<file path="src/rtl/l2_port_arbiter_if.sv">
// L1 I/D-cache and L2 port bundle for the L2 port arbiter.
// master = arbiter side, slave = caches/L2 side.
interface l2_port_arbiter_if #(
    parameter int ADDR_W = 32,
    parameter int LINE_W = 256
);
    logic              d_read_i;
    logic              d_write_i;
    logic [ADDR_W-1:0] d_address;
    logic [LINE_W-1:0] d_line_i;
    logic              d_resp_o;
    logic [LINE_W-1:0] d_line_o;
    logic              i_read_i;
    logic [ADDR_W-1:0] i_address;
    logic              i_resp_o;
    logic [LINE_W-1:0] i_line_o;
    logic              mem_read_o;
    logic              mem_write_o;
    logic [ADDR_W-1:0] mem_address_o;
    logic [LINE_W-1:0] mem_line_o;
    logic              mem_resp_i;
    logic [LINE_W-1:0] mem_line_i;
    logic              stall;

    modport master (
        input  d_read_i, d_write_i, d_address, d_line_i,
        input  i_read_i, i_address,
        input  mem_resp_i, mem_line_i,
        output d_resp_o, d_line_o, i_resp_o, i_line_o,
        output mem_read_o, mem_write_o, mem_address_o, mem_line_o,
        output stall
    );

    modport slave (
        output d_read_i, d_write_i, d_address, d_line_i,
        output i_read_i, i_address,
        output mem_resp_i, mem_line_i,
        input  d_resp_o, d_line_o, i_resp_o, i_line_o,
        input  mem_read_o, mem_write_o, mem_address_o, mem_line_o,
        input  stall
    );
endinterface

</file>
<file path="src/rtl/l2_port_arbiter.sv">
// Arbitrates the single L2 port between L1 D-cache and I-cache.
// Optional STARVE_GUARD_EN: after STARVE_MAX D grants with I waiting, I wins.
module l2_port_arbiter #(
    parameter int ADDR_W     = 32,
    parameter int LINE_W     = 256,
    parameter int STARVE_MAX = 4
) (
    input  logic               clk,
    input  logic               reset_n,
    l2_port_arbiter_if.master  bus
);
    typedef enum logic [2:0] {
        IDLE,
        D_RD,
        D_WR,
        I_RD,
        RESP
    } state_e;

    state_e            state_q, state_d;
    logic              own_d_q, own_d_d;
    logic [ADDR_W-1:0] addr_q, addr_d;
    logic [LINE_W-1:0] wline_q, wline_d;
    logic [LINE_W-1:0] rline_q, rline_d;
    logic              d_req;
    logic              d_win;

    assign d_req = bus.d_read_i | bus.d_write_i;

`ifdef STARVE_GUARD_EN
    localparam int CNT_W = $clog2(STARVE_MAX + 1);
    localparam logic [CNT_W-1:0] CNT_MAX = CNT_W'(STARVE_MAX);

    logic [CNT_W-1:0] cnt_q, cnt_d;

    assign d_win = d_req && !(bus.i_read_i && cnt_q == CNT_MAX);

    always_comb begin
        cnt_d = cnt_q;
        if (state_q == IDLE) begin
            if (d_win) begin
                if (!bus.i_read_i)
                    cnt_d = '0;
                else if (cnt_q != CNT_MAX)
                    cnt_d = cnt_q + CNT_W'(1);
            end else if (bus.i_read_i) begin
                cnt_d = '0;
            end
        end
    end

    always_ff @(posedge clk) begin
        if (reset_n)
            cnt_q <= '0;
        else
            cnt_q <= cnt_d;
    end
`else
    assign d_win = d_req;
`endif

    always_comb begin
        state_d = state_q;
        own_d_d = own_d_q;
        addr_d  = addr_q;
        wline_d = wline_q;
        rline_d = rline_q;
        unique case (state_q)
            IDLE: begin
                if (d_win) begin
                    own_d_d = 1'b1;
                    addr_d  = bus.d_address;
                    wline_d = bus.d_line_i;
                    state_d = bus.d_read_i ? D_RD : D_WR;
                end else if (bus.i_read_i) begin
                    own_d_d = 1'b0;
                    addr_d  = bus.i_address;
                    wline_d = bus.d_line_i;
                    state_d = I_RD;
                end
            end
            D_RD, I_RD: begin
                if (bus.mem_resp_i) begin
                    rline_d = bus.mem_line_i;
                    state_d = RESP;
                end
            end
            D_WR: begin
                if (bus.mem_resp_i)
                    state_d = RESP;
            end
            RESP:    state_d = IDLE;
            default: state_d = IDLE;
        endcase
    end

    always_ff @(posedge clk) begin
        if (reset_n) begin
            state_q <= IDLE;
            own_d_q <= 1'b0;
            addr_q  <= '0;
            wline_q <= '0;
            rline_q <= '0;
        end else begin
            state_q <= state_d;
            own_d_q <= own_d_d;
            addr_q  <= addr_d;
            wline_q <= wline_d;
            rline_q <= rline_d;
        end
    end

    // L2 side decodes only registered state, never live inputs
    assign bus.mem_read_o    = (state_q == D_RD) || (state_q == I_RD);
    assign bus.mem_write_o   = (state_q == D_WR);
    assign bus.mem_address_o = addr_q;
    assign bus.mem_line_o    = wline_q;
    assign bus.d_resp_o      = (state_q == RESP) && own_d_q;
    assign bus.i_resp_o      = (state_q == RESP) && !own_d_q;
    assign bus.d_line_o      = rline_q;
    assign bus.i_line_o      = rline_q;
    assign bus.stall         = d_req || bus.i_read_i || (state_q != IDLE);

    a_rd_wr_excl: assert property (
        @(posedge clk) disable iff (reset_n)
        !(bus.d_read_i && bus.d_write_i)
    );
endmodule

</file>
<file path="src/flat_wrapper.sv">
// flat-port wrapper written by rule: the top's interface ports become plain ports
module l2_port_arbiter_flat 
#(
    parameter int ADDR_W     = 32,
    parameter int LINE_W     = 256,
    parameter int STARVE_MAX = 4
)
  (clk, reset_n, bus_d_read_i, bus_d_write_i, bus_d_address, bus_d_line_i, bus_i_read_i, bus_i_address, bus_mem_resp_i, bus_mem_line_i, bus_d_resp_o, bus_d_line_o, bus_i_resp_o, bus_i_line_o, bus_mem_read_o, bus_mem_write_o, bus_mem_address_o, bus_mem_line_o, bus_stall);
  l2_port_arbiter_if #(.ADDR_W(ADDR_W), .LINE_W(LINE_W)) bus_i ();
  input  logic clk;
  input  logic reset_n;
  input wire logic [$bits(bus_i.d_read_i)-1:0] bus_d_read_i;
  input wire logic [$bits(bus_i.d_write_i)-1:0] bus_d_write_i;
  input wire logic [$bits(bus_i.d_address)-1:0] bus_d_address;
  input wire logic [$bits(bus_i.d_line_i)-1:0] bus_d_line_i;
  input wire logic [$bits(bus_i.i_read_i)-1:0] bus_i_read_i;
  input wire logic [$bits(bus_i.i_address)-1:0] bus_i_address;
  input wire logic [$bits(bus_i.mem_resp_i)-1:0] bus_mem_resp_i;
  input wire logic [$bits(bus_i.mem_line_i)-1:0] bus_mem_line_i;
  output wire logic [$bits(bus_i.d_resp_o)-1:0] bus_d_resp_o;
  output wire logic [$bits(bus_i.d_line_o)-1:0] bus_d_line_o;
  output wire logic [$bits(bus_i.i_resp_o)-1:0] bus_i_resp_o;
  output wire logic [$bits(bus_i.i_line_o)-1:0] bus_i_line_o;
  output wire logic [$bits(bus_i.mem_read_o)-1:0] bus_mem_read_o;
  output wire logic [$bits(bus_i.mem_write_o)-1:0] bus_mem_write_o;
  output wire logic [$bits(bus_i.mem_address_o)-1:0] bus_mem_address_o;
  output wire logic [$bits(bus_i.mem_line_o)-1:0] bus_mem_line_o;
  output wire logic [$bits(bus_i.stall)-1:0] bus_stall;
  assign bus_i.d_read_i = bus_d_read_i;
  assign bus_i.d_write_i = bus_d_write_i;
  assign bus_i.d_address = bus_d_address;
  assign bus_i.d_line_i = bus_d_line_i;
  assign bus_i.i_read_i = bus_i_read_i;
  assign bus_i.i_address = bus_i_address;
  assign bus_i.mem_resp_i = bus_mem_resp_i;
  assign bus_i.mem_line_i = bus_mem_line_i;
  assign bus_d_resp_o = bus_i.d_resp_o;
  assign bus_d_line_o = bus_i.d_line_o;
  assign bus_i_resp_o = bus_i.i_resp_o;
  assign bus_i_line_o = bus_i.i_line_o;
  assign bus_mem_read_o = bus_i.mem_read_o;
  assign bus_mem_write_o = bus_i.mem_write_o;
  assign bus_mem_address_o = bus_i.mem_address_o;
  assign bus_mem_line_o = bus_i.mem_line_o;
  assign bus_stall = bus_i.stall;
  l2_port_arbiter #(.ADDR_W(ADDR_W), .LINE_W(LINE_W), .STARVE_MAX(STARVE_MAX)) u_core (.clk(clk), .reset_n(reset_n), .bus(bus_i));
endmodule
</file>
<file path="config.mk">
export PLATFORM = ihp-sg13g2
export DESIGN_NAME = l2_port_arbiter_flat
export DESIGN_NICKNAME = d
export VERILOG_FILES = /design/src/rtl/l2_port_arbiter_if.sv /design/src/rtl/l2_port_arbiter.sv /design/src/flat_wrapper.sv
export SDC_FILE = /design/constraint.sdc
export NUM_CORES = 1
export LEC_CHECK = 0
export BUFFER_PORTS_ARGS = -buffer_cell sg13g2_buf_2
export CORE_AREA = 30 30 449 452
export DETAILED_ROUTE_END_ITERATION = 12
export DIE_AREA = 0 0 479 482
export MAX_ROUTING_LAYER = Metal4
export PLACE_DENSITY_LB_ADDON = 0.25
export SLEW_MARGIN = 20
export SYNTH_ARGS = -nofsm -noshare
export SYNTH_HDL_FRONTEND = slang
export SYNTH_SLANG_ARGS = --single-unit
</file>
<file path="constraint.sdc">
create_clock -name clk -period 1.9 [get_ports clk]
set_input_delay 0 -clock clk [delete_from_list [all_inputs] [get_ports clk]]
set_output_delay 0 -clock clk [all_outputs]
set_load 0.03 [all_outputs]
</file>
==> flow_summary.ini, run 1 <==
[timing]
rsz0062_at_grt = no
skew_ns = 0.0160
slew-limit-headroom_pct = 87.7
fin_crit_sh_pct = 94.7
max_freq_mhz = 556
period_minus_slack_ns = 1.80
setup_viol = 0
setup-tns-final_ns = 0
fin_hold_ws_ns = 0.0943
tightestPinTransition_ns = 0.308
fanout_violations = 1
hold_violations = 0
worst_slack_ns = 0.100
drv_slew = 0

[clocking]
clk_pin_slew_ns = 0.03
tritoncts = done
cts.sinks = 548
htreeDepth = 4
clockBufferDepth = 3
root_buffer = buf_16
cts_buffers = 86
clk_latency_ns = 0.36

[outcome]
outcome = finished, violations left
violations = max-fanout violations

[min_path]
hold_path_class = in2reg
worstHoldStart = bus_i_address[13]
whs_path_depth = 4
whs_endpoint = u_core.bus.mem_address_o[13]

[power_and_ir_drop]
total_power_uw = 34600
powerDensity_nw_per_um2 = 455
leakage_uw = 6.83
peakVddDrop_v = 0.0122

[detailed_routing]
avgViaCountPerCell = 5.14
firstDrtPassIters = 5
antenna_left = 0
route.metal3.wl_um = 101000
drtIter0Drc = 1684
wl_metal2_um = 107000
drt-total-wl_um = 214000
route.metal4.wl_um = 5960
vias = 26799
wire_per_inst_um = 41.1
drc = 0

[worst_setup_path]
timing_worst_setup_path_type = reg2reg
cpMaxStageDelayCell = dlygate4sd3_1
rr_endpoint = u_core.bus.mem_line_o[0]
worst_setup_path_end_kind = register
start_kind = register
r2r_slack_ns = 0.10
cp.arrival_ns = 2.04
cp_data_required_time_ns = 2.14
regToRegStartpoint = u_core.state_q[1]
path_max_fanout = 8
cp_cell_sequence = nor3_2 -> nor2b_2 -> buf_2 -> buf_4 -> buf_2 -> buf_2 -> nand2_1 -> a21oi_1 -> dlygate4sd3_1
crit_top_cell = buf_2
r2r_cells = 9
max_stage_delay_ns = 0.38

[yosys]
syn_inst = 2686
synth_mux_area_share_pct = 1.22
ys_types = 26
yosysTopAreaCellShare_pct = 56.6
synth_comb_area_leader = simple AND/OR/NAND/NOR gates
synth_compound_gate_area_share_pct = 12.2
syn_area_per_cell_sq_um = 17.6
ys_warn_count = 1
synthFlopType = dfrbpq_1
syn-cell-area_sq_um = 47400
synth_commonest_cells = nand2_1 (828), dfrbpq_1 (548), buf_1 (320)
synth_seq_cells = 548
synth-xor-area-share_pct = 0
synth_area_leader_cell = dfrbpq_1
synth.most_common_cell = nand2_1
ys_seq_area_share_pct = 56.6
synth.area.top_cells = dfrbpq_1 (57%), nand2_1 (13%), a21oi_2 (6.1%)
synth_simple_gate_area_share_pct = 19.2

[final_layout]
drive_gt1_share_pct = 38.6
post-route-util_pct = 43.4
nets = 5774
syn2layout_area_growth_pct = 60.7

[global_routing]
globalRoutemetal3Util_pct = 19.9
grt_usage_pct = 15.9
gr-usage-metal2_pct = 26.4
grt_max_degree = 17
overflow = 0
grt_antenna_before_repair = 7
grt.metal4_usage_pct = 0.452
grt_pass1_vias = 28666
busiest_layer = Metal2
grt_pass1_wl_um = 281000

[placement]
numPortBuffers = 1386
gp_congestion = 0.836
place_ws_ns = 0.0177
place_hpwl_um = 183000

[floorplan]
die_h_um = 482
rows = 111
coreArea_sq_um = 176000
ios = 1387
start_util_pct = 27.0
die_x_um = 479
dieArea_sq_um = 231000
num_tap_cells = 0

[run]
maxCapViolations = 0
==> layout make-up <==
| cell class | instances | area [sq um] |
|---|---|---|
| diodes | 6 | 32.7 |
| clock buffers | 98 | 4420 |
| clock inverters | 1 | 5.44 |
| fillers | 10589 | 99500 |
| inverters | 3 | 16.3 |
| multi-input cells | 1688 | 15500 |
| flip-flops and latches | 548 | 26800 |
| tie cells | 548 | 3980 |
| repair buffers | 2317 | 25400 |
==> cell usage in the layout (no fill, tap or decap) <==
master / count
antennanp: 6
nor2_1: 66
buf_16: 97
nor3_1: 34
mux2_1: 32
buf_1: 218
buf_8: 25
a21oi_1: 313
nor4_1: 2
nor2b_2: 2
dlygate4sd3_1: 591
nand2_1: 828
dfrbpq_1: 548
nor2b_1: 2
a21oi_2: 200
tiehi: 548
buf_2: 1458
nor3_2: 1
inv_1: 4
nand3_1: 1
nand2b_2: 1
and3_1: 1
nand2_2: 200
a22oi_1: 1
buf_4: 26
o21ai_1: 2
and2_1: 1
or2_1: 1
==> routing by layer <==
layer | up-vias | part of all wire (%)
Metal3 | 583 | 47
Metal4 | 0 | 2.8
Metal1 | 13349 | -
Metal2 | 12867 | 50
Metal5 | - | 0
==> stage by stage <==
step           cell area, sq um  cells
5_1_grt                   76200   5208
3_3_place_gp              62000   4506
4_1_cts                   76100   5201
3_5_place_dp              62000   4510
6_report                  76200   5209
2_1_floorplan             51400   3233
==> worst max-delay path: cells and delay by family, from the launching register on <==
kind	cells	cell delay [ns]
buf+inv	5	0.93
compound gates	1	0.07
flops	1	0.21
simple gates	3	0.48
==> cell families after synthesis <==
group | count (synthesis)
AO/OA/AOI/OAI | 516
buffers and inverters | 449
flip-flops | 548
multiplexers | 32
other | 1
AND/OR/NAND/NOR | 1140
==> power breakdown <==
group          switching (uW)  internal, uW
Combinational            3630          2460
Sequential                435         16800
Clock                    3850          7450
Total                    7910         26700
==> timing repair <==
item | CTS | global route
pin swaps | 0 | 1
setup buffers | 1 | 2
endpoints found under the setup margin | 19 | 19
hold buffers | 591 | 0
cloned | 0 | 0
resized for setup | 0 | 4
endpoints found under the hold margin | 546 | 0
==> worst max-delay path by stage <==
stage / startpoint / to / slack [ns] / cells past startpoint
finish: u_core.state_q[1] / u_core.bus.mem_line_o[0] / 0.10 / 9
global placement: u_core.state_q[2] / u_core.bus.mem_line_o[210] / 0.34 / 7
floorplan: u_core.state_q[2] / u_core.bus.mem_line_o[100] / 0.78 / 8
detailed placement: u_core.state_q[2] / u_core.bus.mem_line_o[66] / 0.02 / 9
global route: u_core.state_q[0] / u_core.bus.mem_line_o[0] / 0.0006 / 9
CTS: u_core.state_q[2] / u_core.bus.mem_line_o[0] / 0.04 / 9
==> state kept, by name, indices dropped and copies added, names as in the netlist <==
name and cells:
u_core.bus.mem_address_o 32, u_core.own_d_q 1, u_core.state_q 3, u_core.bus.d_line_o 256, u_core.bus.mem_line_o 256
Note: power is estimated with default switching activity, not from simulation.
==> run 2, diff against run 1 <==
- CORE_AREA: 30 30 449 452 -> 30 30 447 450
- DIE_AREA: 0 0 479 482 -> 0 0 477 480
- PLACE_DENSITY_LB_ADDON: 0.25 -> not set
- SLEW_MARGIN: 20 -> not set
==> run 2 against run 1 <==
The run still ends with max-fanout violations unresolved. Clock skew rose by 0.010 ns. First-iteration DRC count rose by 42%. Register-to-register slack improved by 0.05 ns. Cell count rose by 1.3%. Setup slack got worse by 0.077 ns. Die area fell by 0.83%. Critical path depth did not move. Via count rose by 8.9%. Sequential power barely moved. Total power rose by 0.41%. Clock power barely moved. Critical path type is now in2reg. Critical endpoint is now u_core.bus.mem_address_o[31].
==> flow_summary.ini, run 2 (same netlist as run 1, synthesis figures left out) <==
[worst_setup_path]
path_max_fanout = 8
cp.arrival_ns = 2.10
timing_worst_setup_path_type = in2reg
start_kind = input port
worst_setup_path_end_kind = register
cp_data_required_time_ns = 2.12

[floorplan]
coreArea_sq_um = 175000
dieArea_sq_um = 229000
ios = 1387
rows = 111
die_x_um = 477
start_util_pct = 27.1
num_tap_cells = 0
die_h_um = 480

[clocking]
root_buffer = buf_16
tritoncts = done
cts.sinks = 548
clockBufferDepth = 3
cts_buffers = 86
clk_pin_slew_ns = 0.03
htreeDepth = 4
clk_latency_ns = 0.37

[timing]
max_freq_mhz = 533
fin_crit_sh_pct = 98.8
period_minus_slack_ns = 1.88
fanout_violations = 1
skew_ns = 0.0263
hold_violations = 0
drv_slew = 0
slew-limit-headroom_pct = 83.0
setup_viol = 0
rsz0062_at_grt = no
setup-tns-final_ns = 0
tightestPinTransition_ns = 0.426

[detailed_routing]
wire_per_inst_um = 43.3
drt-total-wl_um = 229000
vias = 29194
avgViaCountPerCell = 5.53
firstDrtPassIters = 5
antenna_left = 0
route.metal4.wl_um = 12500
drc = 0
wl_metal2_um = 110000
drtIter0Drc = 2399
route.metal3.wl_um = 106000

[placement]
numPortBuffers = 1386
place_hpwl_um = 184000
gp_congestion = 0.831

[outcome]
violations = max-fanout violations
outcome = finished, violations left

[final_layout]
syn2layout_area_growth_pct = 62.2
n_fill_cell = 10065
nets = 5828
final_common_cell = buf_2
final_cell_mix = buf_2 (1,432), nand2_1 (828), dlygate4sd3_1 (671), dfrbpq_1 (548), tiehi (548)
drive_gt1_share_pct = 37.0

[global_routing]
grt_max_degree = 17
overflow = 0
grt_pass1_vias = 29051
grt_pass1_wl_um = 294000
grt_antenna_before_repair = 23
grt_usage_pct = 16.7

[power_and_ir_drop]
powerDensity_nw_per_um2 = 452
total_power_uw = 34800
leakage_uw = 6.83
peakVddDrop_v = 0.0171

[min_path]
hold_path_class = in2reg

[run]
maxCapViolations = 0
[run 2: worst max-delay path: stages]
cell and delay [ns]:
dlygate4sd3_1 0.39, buf_2 0.11, or2_1 0.35, buf_4 0.26
buf_2 0.19, mux2_1 0.20, dlygate4sd3_1 0.40, nor2_1 0.12
nor3_1 0.07
[run 2: routing by layer]
layer   vias to the layer above  GRT usage, %  share of wire (%)
Metal1                    13449             -                  -
Metal2                    14342          28.0                 48
Metal3                     1403          20.6                 47
Metal4                        0         0.495                5.4
Metal5                        -             -                  0
[run 2: repair_timing]
item	in CTS	in global routing
gates resized for setup	0	2
hold buffers	597	74
setup buffers	0	2
endpoints found under the hold margin	546	74
setup endpoints to repair	0	4
[run 2: stage by stage]
step	area [sq um]	hold WS [ns]	setup WS [ns]	std cells	util (%)
detailed placement	61400	0.170	0.361	4485	35.1
finish	76900	0.193	0.0237	5276	44.0
global placement	61400	0.166	0.392	4484	35.1
floorplan	51400	0.0992	0.776	3233	-
global route	76900	-0.0185	0.0199	5276	44.0
CTS	75500	0.00303	0.146	5180	43.2
[run 2: area by class of cell]
cell class                      instances  area, sq um  share of cell area (%)
Clock inverter                          1         10.9                  0.0142
Tie cell                              548         3980                    5.17
Timing Repair Buffer                 2371        26100                    33.9
Sequential cell                       548        26800                    34.9
Clock buffer                           97         4400                    5.72
Antenna cell                           20          109                   0.142
Multi-Input combinational cell       1688        15500                    20.1
Inverter                                3         16.3                  0.0212
[run 2: path summary, 6_finish.rpt]
check,slack (ns),end,cells after the start,startpoint
hold reg to reg,0.30,u_core.bus.mem_line_o[31],2,u_core.bus.mem_line_o[31]
setup / recovery,0.02,u_core.bus.mem_address_o[31],9,bus_d_write_i
setup reg to reg,0.15,u_core.bus.mem_line_o[85],9,u_core.state_q[2]
hold / removal,0.19,u_core.bus.mem_line_o[108],4,bus_d_line_i[108]
[run 2: where the power goes]
group	switching (uW)	internal [uW]	total (uW)
combinational	3770	2430	6200
clock	3880	7420	11300
sequential	460	16800	17300
==> run 3, diff against run 2 <==
- ABC_AREA: not set -> 1
- CORE_AREA: 30 30 447 450 -> 30 30 442 445
- DIE_AREA: 0 0 477 480 -> 0 0 472 475
==> run 3 against run 2 <==
Total power rose by 4.5%. Non-clock buffer count fell by 63. Critical endpoint unchanged. Setup slack improved by 0.32 ns. Maximum frequency rose by 20%. Cell count barely moved. Die area fell by 2.1%. The flow still finishes with violations (max-fanout violations).
==> flow_summary.ini, run 3 <==
[detailed_routing]
firstDrtPassIters = 5
drt-total-wl_um = 212000
wire_per_inst_um = 40.2
drc = 0
avgViaCountPerCell = 5.34
vias = 28192
antenna_left = 0
drtIter0Drc = 2020

[final_layout]
final_cell_mix = buf_2 (1,431), dlygate4sd3_1 (582), inv_1 (548), dfrbpq_1 (548), tiehi (548)
final_common_cell = buf_2
syn2layout_area_growth_pct = 54.6
nets = 5834
drive_gt1_share_pct = 34.9

[placement]
gp_congestion = 0.837
numPortBuffers = 1386
place_hpwl_um = 173000

[worst_setup_path]
crit_buf_inv = 6
worst_setup_path_end_kind = register
rr_endpoint = u_core.bus.mem_line_o[113]
r2r_cells = 8
regToRegStartpoint = u_core.state_q[2]
start_kind = input port
timing_worst_setup_path_type = in2reg
cp_top_family = buffers and inverters
cp.arrival_ns = 1.77
crit_top_cell = buf_1
path_max_fanout = 8
max_stage_delay_ns = 0.41
cpMaxStageDelayCell = dlygate4sd3_1
cp_cell_sequence = buf_2 -> nor2_2 -> buf_1 -> buf_1 -> buf_1 -> buf_1 -> nand2_1 -> o21ai_1 -> dlygate4sd3_1 -> nand2_2 -> a21oi_1
cp_data_required_time_ns = 2.11
r2r_slack_ns = 0.39

[timing]
max_freq_mhz = 642
hold_violations = 0
setup_viol = 0
tightestPinTransition_ns = 0.602
setup-tns-final_ns = 0
drv_slew = 0
rsz0062_at_grt = no
fin_crit_sh_pct = 82.0
period_minus_slack_ns = 1.56
fanout_violations = 1
skew_ns = 0.0131
slew-limit-headroom_pct = 76.0

[clocking]
cts_resized = 0
tritoncts = done
root_buffer = buf_16
clk_pin_slew_ns = 0.02
postCtsSetupRepairBufs = 0
cts_buffers = 86
clk_latency_ns = 0.35
clockBufferDepth = 3
htreeDepth = 4
cts.sinks = 548

[power_and_ir_drop]
swShare_pct = 24.9
pwr-share-comb_pct = 19.9
peakVddDrop_v = 0.00640
powerDensity_nw_per_um2 = 480
seqPwrFrac_pct = 49.1
leakage_uw = 6.56
total_power_uw = 36300
cellInternalPower_uw = 27300
power_frac_clock_pct = 31.0
switchingPower_uw = 9060

[global_routing]
grt_pass1_wl_um = 279000
grt_pass1_vias = 28422
grt_max_degree = 17
grt_antenna_before_repair = 20
grt_usage_pct = 16.1
overflow = 0

[yosys]
yosysTopAreaCellShare_pct = 54.8
syn-cell-area_sq_um = 49000
synth_seq_cells = 548
synth_area_leader_cell = dfrbpq_1
ys_warn_count = 1
synth_commonest_cells = dfrbpq_1 (548), inv_1 (548), o21ai_1 (544)
ys_types = 23
syn_inst = 2759
ys_seq_area_share_pct = 54.8
synth.area.top_cells = dfrbpq_1 (55%), o21ai_1 (10%), a21oi_2 (7.6%)
syn_area_per_cell_sq_um = 17.7
synthFlopType = dfrbpq_1

[run]
maxCapViolations = 0

[floorplan]
die_h_um = 475
ios = 1387
rows = 109
start_util_pct = 28.9
die_x_um = 472
num_tap_cells = 0
coreArea_sq_um = 169000
dieArea_sq_um = 224000

[outcome]
violations = max-fanout violations
outcome = finished, violations left

[min_path]
whs_path_depth = 5
worstHoldStart = bus_i_read_i
whs_endpoint = u_core.bus.mem_line_o[49]
hold_path_class = in2reg
run 3: logic make-up (layout without fill, tap and decap cells):
kind of cell    count (synthesis)  in the layout  share of synthesized area, %
compound gates               1091           1091                          23.1
buf+inv                      1000           2956                          20.0
flops                         548            548                          54.8
simple gates                  119            119                          2.02
other cells                     1            567                        0.0148
run 3: metal layers:
metal / wire (um) / part of all wire, % / track usage (%)
Metal2: 105000 / 50 / 27.3
Metal3: 98400 / 46 / 19.6
Metal4: 8770 / 4.1 / 0.605
Metal5: 0 / 0 / -
run 3: through the flow:
stage,hold slack [ns],cell area (sq um),worst slack [ns],util [%],cells
3_3_place_gp,0.164,61600,0.402,36.4,4580
2_1_floorplan,0.0987,52900,0.866,-,3306
5_1_grt,0.0732,75700,0.274,44.7,5281
4_1_cts,0.0650,75600,0.412,44.6,5262
6_report,0.173,75700,0.343,44.7,5281
3_5_place_dp,0.166,61700,0.399,36.4,4582
run 3: worst max path at each step:
stage          cells after the start  slack (ns)               from                      endpoint
4_1_cts                            8        0.41  u_core.state_q[2]    u_core.bus.mem_line_o[228]
3_3_place_gp                       8        0.40            reset_n    u_core.bus.mem_line_o[127]
6_report                          11        0.34       bus_d_read_i  u_core.bus.mem_address_o[31]
5_1_grt                            8        0.27  u_core.state_q[2]    u_core.bus.mem_line_o[113]
2_1_floorplan                      8        0.87  u_core.state_q[2]    u_core.bus.mem_line_o[100]
3_5_place_dp                       8        0.40            reset_n        u_core.bus.d_line_o[3]
run 3: worst reg2reg max path: cells and delay by family (launching register included):
kind	cells	stage delay (ns)
AOI/OAI and AO/OA	2	0.28
and+or+nand+nor	2	0.27
DFF	1	0.23
buffers and inverters	4	0.61
run 3: final cells by class:
| type | instances | area, sq um |
|---|---|---|
| fill | 9739 | 93800 |
| sequential | 548 | 26800 |
| timing repair buffer | 2308 | 25000 |
| multi-input combinational | 1210 | 12300 |
| clock buffer | 97 | 4400 |
| tie | 548 | 3980 |
| inverter | 550 | 3030 |
| antenna | 19 | 103 |
| clock inverter | 1 | 10.9 |
run 3: repair_timing:
| item | 4_1_cts | 5_1_grt |
|---|---|---|
| endpoints found under the hold margin | 548 | 0 |
| hold buffers | 582 | 0 |
| endpoints found under the setup margin | 0 | 0 |
run 3: power by group through the flow:
stage | Sequential (uW) | Combinational, uW | Clock (uW)
global placement | 17900 | 6240 | 0
floorplan | 18900 | 3530 | 0
detailed placement | 17900 | 6280 | 0
global route | 17900 | 7690 | 11800
finish | 17900 | 7220 | 11300
CTS | 17800 | 7150 | 11400
